### src/rtl/cache_assoc.sv
// N-way set-associative write-back, write-allocate cache with true-LRU replacement.
// Misses run a sequenced EVICT -> FILL handshake toward memory.
`ifndef MEMORY_WIDTH
`define MEMORY_WIDTH 128
`endif

module cache_assoc #(
  parameter int WIDTH = `MEMORY_WIDTH,
  parameter int SETS  = 4,
  parameter int WAYS  = 2,
  parameter     ALIAS = "cache"
) (
  input  logic             clk,
  input  logic             reset,
  input  logic [31:0]      addr,
  input  logic             do_read,
  input  logic             do_write,
  input  logic             is_byte,
  input  logic [31:0]      data_in,
  output logic [31:0]      data_out,
  output logic             hit,
  output logic             mem_write_req,
  output logic [31:0]      mem_write_addr,
  output logic [WIDTH-1:0] mem_write_data,
  input  logic             mem_write_ack,
  output logic             mem_read_req,
  output logic [31:0]      mem_read_addr,
  input  logic [WIDTH-1:0] mem_read_data,
  input  logic             mem_read_ack
);
  localparam int WB = $clog2(WIDTH) - 3;
  localparam int SB = $clog2(SETS);
  localparam int TB = 32 - WB - SB;
  localparam int AW = (WAYS > 1) ? $clog2(WAYS) : 1;

  typedef enum logic [1:0] {IDLE, EVICT, FILL} state_t;
  state_t state, state_next;

  // ALIAS names the instance in debug builds only; no hardware depends on it.
  if ($bits(ALIAS) == 0) begin : g_unnamed
  end

  logic [SETS-1:0][WAYS-1:0] valid_q, dirty_q;
  logic [TB-1:0]    tag_q  [SETS][WAYS];
  logic [WIDTH-1:0] line_q [SETS][WAYS];
  logic [AW-1:0]    age_q  [SETS][WAYS];

  logic [SB-1:0] set_idx, fill_set, touch_set;
  logic [TB-1:0] tag_in, fill_tag;
  logic [WB-1:0] off, off_w;
  logic [AW-1:0] hit_way, victim, fill_way, touch_way;
  logic [WAYS-1:0] match;
  logic access, miss, victim_dirty, touch_en, found_inv;
  logic [WIDTH-1:0] hit_line, wmask, wdata, wr_line;
  logic [31:0] rd_word;
  logic [7:0]  rd_byte;

  assign access  = do_read | do_write;
  assign set_idx = addr[WB+SB-1:WB];
  assign tag_in  = addr[31:WB+SB];
  assign off     = addr[WB-1:0];
  assign off_w   = off & ~WB'(3);

  always_comb begin
    match   = '0;
    hit_way = '0;
    for (int w = 0; w < WAYS; w++)
      if (valid_q[set_idx][w] && tag_q[set_idx][w] == tag_in) begin
        match[w] = 1'b1;
        hit_way  = AW'(w);
      end
  end

  // Lowest-index invalid way wins (descending scan); otherwise the oldest way.
  always_comb begin
    victim    = '0;
    found_inv = 1'b0;
    for (int w = WAYS - 1; w >= 0; w--)
      if (!valid_q[set_idx][w]) begin
        victim    = AW'(w);
        found_inv = 1'b1;
      end
    if (!found_inv)
      for (int w = 0; w < WAYS; w++)
        if (age_q[set_idx][w] == AW'(WAYS - 1)) victim = AW'(w);
  end

  assign victim_dirty = valid_q[set_idx][victim] & dirty_q[set_idx][victim];

  assign hit      = access & reset & (state == IDLE) & (|match);
  assign hit_line = line_q[set_idx][hit_way];
  assign rd_word  = 32'(hit_line >> {off_w, 3'b000});
  assign rd_byte  = 8'(hit_line >> {off, 3'b000});
  assign data_out = hit ? (is_byte ? {24'h0, rd_byte} : rd_word) : 32'h0;

  assign wmask   = is_byte ? (WIDTH'(8'hFF) << {off, 3'b000})
                           : (WIDTH'(32'hFFFF_FFFF) << {off_w, 3'b000});
  assign wdata   = is_byte ? (WIDTH'(data_in[7:0]) << {off, 3'b000})
                           : (WIDTH'(data_in) << {off_w, 3'b000});
  assign wr_line = (hit_line & ~wmask) | (wdata & wmask);

  assign touch_en  = hit | ((state == FILL) & mem_read_ack);
  assign touch_set = hit ? set_idx : fill_set;
  assign touch_way = hit ? hit_way : fill_way;

  always_comb begin
    state_next = state;
    miss       = 1'b0;
    case (state)
      IDLE:
        if (access && !(|match)) begin
          miss       = 1'b1;
          state_next = victim_dirty ? EVICT : FILL;
        end
      EVICT:   if (mem_write_ack) state_next = FILL;
      FILL:    if (mem_read_ack)  state_next = IDLE;
      default: state_next = IDLE;
    endcase
  end

  always_ff @(posedge clk) begin
    if (!reset) begin
      state          <= IDLE;
      valid_q        <= '0;
      dirty_q        <= '0;
      for (int s = 0; s < SETS; s++)
        for (int w = 0; w < WAYS; w++)
          age_q[s][w] <= AW'(w);
      mem_write_req  <= 1'b0;
      mem_write_addr <= '0;
      mem_write_data <= '0;
      mem_read_req   <= 1'b0;
      mem_read_addr  <= '0;
    end else begin
      state <= state_next;
      if (touch_en)
        for (int w = 0; w < WAYS; w++)
          if (AW'(w) == touch_way)
            age_q[touch_set][w] <= '0;
          else if (age_q[touch_set][w] < age_q[touch_set][touch_way])
            age_q[touch_set][w] <= age_q[touch_set][w] + 1'b1;
      if (hit && do_write) begin
        line_q[set_idx][hit_way]  <= wr_line;
        dirty_q[set_idx][hit_way] <= 1'b1;
      end
      if (miss) begin
        valid_q[set_idx][victim] <= 1'b0;
        fill_set <= set_idx;
        fill_tag <= tag_in;
        fill_way <= victim;
        if (victim_dirty) begin
          mem_write_req  <= 1'b1;
          mem_write_addr <= {tag_q[set_idx][victim], set_idx, WB'(0)};
          mem_write_data <= line_q[set_idx][victim];
        end else begin
          mem_read_req  <= 1'b1;
          mem_read_addr <= {tag_in, set_idx, WB'(0)};
        end
      end
      if (state == EVICT && mem_write_ack) begin
        mem_write_req <= 1'b0;
        mem_read_req  <= 1'b1;
        mem_read_addr <= {fill_tag, fill_set, WB'(0)};
      end
      if (state == FILL && mem_read_ack) begin
        line_q[fill_set][fill_way]  <= mem_read_data;
        tag_q[fill_set][fill_way]   <= fill_tag;
        valid_q[fill_set][fill_way] <= 1'b1;
        dirty_q[fill_set][fill_way] <= 1'b0;
        mem_read_req                <= 1'b0;
      end
    end
  end
endmodule

### config.mk
export PLATFORM = ihp-sg13g2
export DESIGN_NAME = cache_assoc
export DESIGN_NICKNAME = d
export VERILOG_FILES = /design/src/rtl/cache_assoc.sv
export SDC_FILE = /design/constraint.sdc
export NUM_CORES = 2
export LEC_CHECK = 0
export ABC_AREA = 1
export BUFFER_PORTS_ARGS = -buffer_cell sg13g2_buf_2
export CAP_MARGIN = 10
export CORE_MARGIN = 20
export CORE_UTILIZATION = 45
export CTS_CLUSTER_DIAMETER = 30
export DETAILED_ROUTE_END_ITERATION = 6
export HOLD_SLACK_MARGIN = 0.12
export SLEW_MARGIN = 5
export SYNTH_ARGS = -nofsm -noshare
export SYNTH_HDL_FRONTEND = slang
export SYNTH_SLANG_ARGS = --single-unit
### constraint.sdc
create_clock -name clk -period 3.7 [get_ports clk]
set_clock_uncertainty 0.15 [all_clocks]
set_input_delay 0.185 -clock clk [delete_from_list [all_inputs] [get_ports clk]]
set_output_delay 0.185 -clock clk [all_outputs]
set_load 0.05 [all_outputs]
==> load_flow_metrics.sql <==
INSERT INTO impl_metrics (metric_group, metric, value, unit) VALUES
('run_status', 'status', 'finished with violations', ''),
('logic_synthesis', 'synth-compound-area-share', '18.23', '%'),
('global_routing', 'grt_pass1_vias', '72080', ''),
('logic_synthesis', 'synth_area_per_cell', '16.11', 'µm²'),
('timing', 'final-max-slew-violation-count', '0', ''),
('clock_tree', 'clock-root-buffer', 'sg13g2_buf_16', ''),
('drt', 'route.metal4.wl', '30540', 'µm'),
('finish', 'drive_gt1_share', '15.88', '%'),
('drt', 'metal2_length', '191200', 'µm'),
('finish', 'fin_nets', '11960', ''),
('timing', 'timing.final.ws_setup', '0.09662', 'ns'),
('logic_synthesis', 'total_standard_cell_area_after_synthesis', '141400', 'µm²'),
('drt', 'via_count', '74330', ''),
('power_and_ir_drop', 'share_comb_of_total_power', '10.5', '%'),
('timing', 'fin_crit', '3.603', 'ns'),
('worst_setup_path', 'worstPathRequired', '3.37', 'ns'),
('finish', 'commonest_non_fill_non_tap_cells_in_the_layout', 'sg13g2_nor2_1, sg13g2_tiehi, sg13g2_dfrbpq_1, sg13g2_a21oi_1, sg13g2_nand2_1', ''),
('logic_synthesis', 'synth.ff_latch_count', '1473', ''),
('die', 'design.core.area', '311300', 'µm²'),
('global_routing', 'gr-usage-all-layers', '14.20', '%'),
('clock_tree', 'cts_buffer_depth', '4', ''),
('logic_synthesis', 'synth.top_cells.by_area', 'sg13g2_dfrbpq_1, sg13g2_nor2_1, sg13g2_a21oi_1', ''),
('clock_tree', 'clkSlewWorstSetupHoldPaths', '0.02', 'ns'),
('drt', 'ant_nets', '0', ''),
('placement', 'gp_congestion', '0.6255', ''),
('timing', 'finalSetupViolCount', '0', ''),
('timing', 'hold-worst-slack', '0.1371', 'ns'),
('placement', 'port_buffer_cells', '417', ''),
('placement', 'hpwl_dp', '321600', 'µm'),
('timing', 'final_cycle_utilization_of_the_critical_path', '97.39', '%'),
('timing', 'grt_setup_unrepaired', 'true', ''),
('die', 'die-area', '360700', 'µm²'),
('worst_setup_path', 'crit_type', 'in -> out', ''),
('clock_tree', 'cts_tree', 'built', ''),
('power_and_ir_drop', 'irDropWorstVdd', '13.94', 'mV'),
('logic_synthesis', 'synthDominantCellAreaShare', '51.03', '%'),
('global_routing', 'grt.overflow.total', '0', ''),
('drt', 'vias_per_cell', '6.144', ''),
('worst_setup_path', 'timing.critical_path.fanout_max', '8', ''),
('placement', 'preCtsSetupSlack', '-0.5552', 'ns'),
('die', 'floorplan.initialDensity', '45.43', '%'),
('finish', 'stdcell_area', '186000', 'µm²'),
('timing', 'timing.final.hold_violations', '0', ''),
('logic_synthesis', 'yosysUniqueCellTypes', '36', ''),
('power_and_ir_drop', 'power.internal', '49.96', 'mW'),
('worst_hold_path', 'timing.hold.worst.class', 'reg -> reg', ''),
('logic_synthesis', 'ys_dominant_reg_cell', 'sg13g2_dfrbpq_1', ''),
('power_and_ir_drop', 'power', '63.29', 'mW'),
('logic_synthesis', 'post_synth_inst_count', '8779', ''),
('power_and_ir_drop', 'power_frac_clock', '48.0', '%'),
('timing', 'number_of_max_fanout_violations_in_the_final_report', '1', ''),
('power_and_ir_drop', 'switching_power', '13.32', 'mW'),
('timing', 'timing_worst_slew_pin_value', '0.7920', 'ns'),
('worst_setup_path', 'critical_path.endpoint_type', 'primary output', ''),
('logic_synthesis', 'sequential_area_share_after_synthesis', '51.03', '%'),
('power_and_ir_drop', 'netSwitchingFraction', '21.04', '%'),
('worst_setup_path', 'data_arrival_time_of_the_critical_path', '3.27', 'ns'),
('clock_tree', 'cts_inserted_buffers', '506', ''),
('power_and_ir_drop', 'cellLeakagePower', '9330', 'nW'),
('logic_synthesis', 'yosys.area.top_type', 'sg13g2_dfrbpq_1', ''),
('placement', 'placed_cell_area', '153600', 'µm²'),
('finish', 'filler_free_cell_count_of_the_finished_design', '12100', ''),
('run_status', 'failing_checks', 'max-fanout violations', ''),
('drt', 'detailed_routing_iteration_count_for_the_pre_antenna_repair_pass', '5', ''),
('clock_tree', 'h-tree-depth', '6', ''),
('power_and_ir_drop', 'seq_power_share', '41.5', '%'),
('placement', 'dp.cells', '10970', ''),
('finish', 'area_delta_synth_final', '31.52', '%'),
('timing', 'max_slew_headroom', '68.41', '%'),
('timing', 'achievable-frequency', '0.2775', 'GHz'),
('logic_synthesis', 'yosys-mux-area-fraction', '0.8084', '%');
-- area by class of cell --
| cell class | count | area [µm²] |
|---|---|---|
| Fill cell | 15910 | 125300 |
| Inverter | 313 | 1833 |
| Sequential cell | 1473 | 72170 |
| Tie cell | 1481 | 10750 |
| Antenna cell | 3 | 16.33 |
| Multi-Input combinational cell | 6097 | 54880 |
| Clock buffer | 599 | 25710 |
| Clock inverter | 242 | 1651 |
| Timing Repair Buffer | 1890 | 18980 |
-- synth_stat cells (2+ instances only) --
| cell | instances |
|---|---|
| sg13g2_nor2_1 | 1515 |
| sg13g2_dfrbpq_1 | 1473 |
| sg13g2_a21oi_1 | 1069 |
| sg13g2_nand2_1 | 981 |
| sg13g2_o21ai_1 | 620 |
| sg13g2_a22oi_1 | 507 |
| sg13g2_buf_1 | 391 |
| sg13g2_inv_1 | 299 |
| sg13g2_a21oi_2 | 257 |
| sg13g2_nand3_1 | 243 |
| sg13g2_buf_8 | 221 |
| sg13g2_buf_2 | 197 |
| sg13g2_nor3_1 | 150 |
| sg13g2_and2_1 | 148 |
| sg13g2_nand2b_1 | 118 |
| sg13g2_nand2_2 | 90 |
| sg13g2_a221oi_1 | 84 |
| sg13g2_nand4_1 | 84 |
| sg13g2_nor2b_1 | 75 |
| sg13g2_mux2_1 | 63 |
| sg13g2_nor2_2 | 60 |
| sg13g2_buf_16 | 53 |
| sg13g2_buf_4 | 32 |
| sg13g2_xnor2_1 | 17 |
| sg13g2_inv_4 | 6 |
| sg13g2_inv_8 | 5 |
| sg13g2_nor4_1 | 5 |
| sg13g2_nor2b_2 | 4 |
| sg13g2_and3_1 | 3 |
| sg13g2_inv_2 | 2 |
| sg13g2_nand2b_2 | 2 |
-- flip-flops by register name, indices dropped and copies added (netlist names), 2 cells and up --
name,count
state,2
valid_q,8
line_q,1024
fill_set,2
fill_tag,26
tag_q,208
mem_write_data,128
mem_read_addr,28
age_q,8
dirty_q,8
mem_write_addr,28
-- critical path: stages --
cell,delay (ns)
sg13g2_dlygate4sd3_1,0.36
sg13g2_dlygate4sd3_1,0.39
sg13g2_buf_2,0.09
sg13g2_inv_1,0.12
sg13g2_nor2_1,0.08
sg13g2_nor2_1,0.09
sg13g2_nand2_2,0.07
sg13g2_nor2_2,0.06
sg13g2_nand2_2,0.06
sg13g2_nor2_2,0.06
sg13g2_nand2_2,0.08
sg13g2_buf_16,0.10
sg13g2_buf_2,0.11
sg13g2_buf_1,0.18
sg13g2_o21ai_1,0.24
sg13g2_nor2_1,0.07
sg13g2_nor2b_1,0.10
sg13g2_nand2_1,0.17
sg13g2_nand2_1,0.10
sg13g2_nand3_1,0.17
sg13g2_nand2_1,0.08
sg13g2_a21oi_2,0.15
sg13g2_buf_8,0.14
-- stage by stage --
stage / TNS [ns] / utilization, %
finish: 0 / 59.75
global route: -0.05170 / 59.75
CTS: -0.01462 / 59.32
detailed placement: -15.65 / 49.35
global placement: -0.6196 / 49.35
floorplan: 0 / -
-- logic make-up after synthesis --
kind of cell | Yosys count
and+or+nand+nor | 3480
muxes | 63
AOI/OAI and AO/OA | 2537
DFF | 1473
other | 2
buffers and inverters | 1207
xor gates and xnor gates | 17
-- worst paths after layout --
kind / cells past startpoint / slack, ns / start / end
max: 23 / 0.1 / addr[20] / data_out[5]
min: 2 / 0.14 / line_q[1][182] / line_q[1][182]
max reg2reg: 15 / 0.44 / state[1] / line_q[2][60]
min reg2reg: 2 / 0.14 / line_q[1][182] / line_q[1][182]
-- power by group through the flow --
stage	logic [mW]	clock network, mW	registers, mW
after floorplan	4.12	0	26.0
after global placement	5.90	0	26.3
after detailed placement	6.04	0	26.3
after CTS	6.34	30.3	26.2
after global routing	7.20	31.2	26.4
final	6.63	30.4	26.3
-- repair_timing --
item / 4_1_cts / 5_1_grt
resized for setup: 15 / 81
endpoints found under the hold margin: 1099 / 199
cloned: 0 / 0
setup buffers: 9 / 26
hold buffers: 215 / 40
pin swaps: 13 / 38
endpoints found under the setup margin: 13 / 29
-- layer usage --
metal / GRT usage, % / up-vias / part of all wire (%)
Metal3: 23.89 / 3435 / 46
Metal2: 32.28 / 35000 / 46
Metal1: - / 35660 / -
Metal4: 1.111 / 227 / 7.4
Metal5: 0.2798 / - / 0.77
Power figures use the tool's default switching activity.
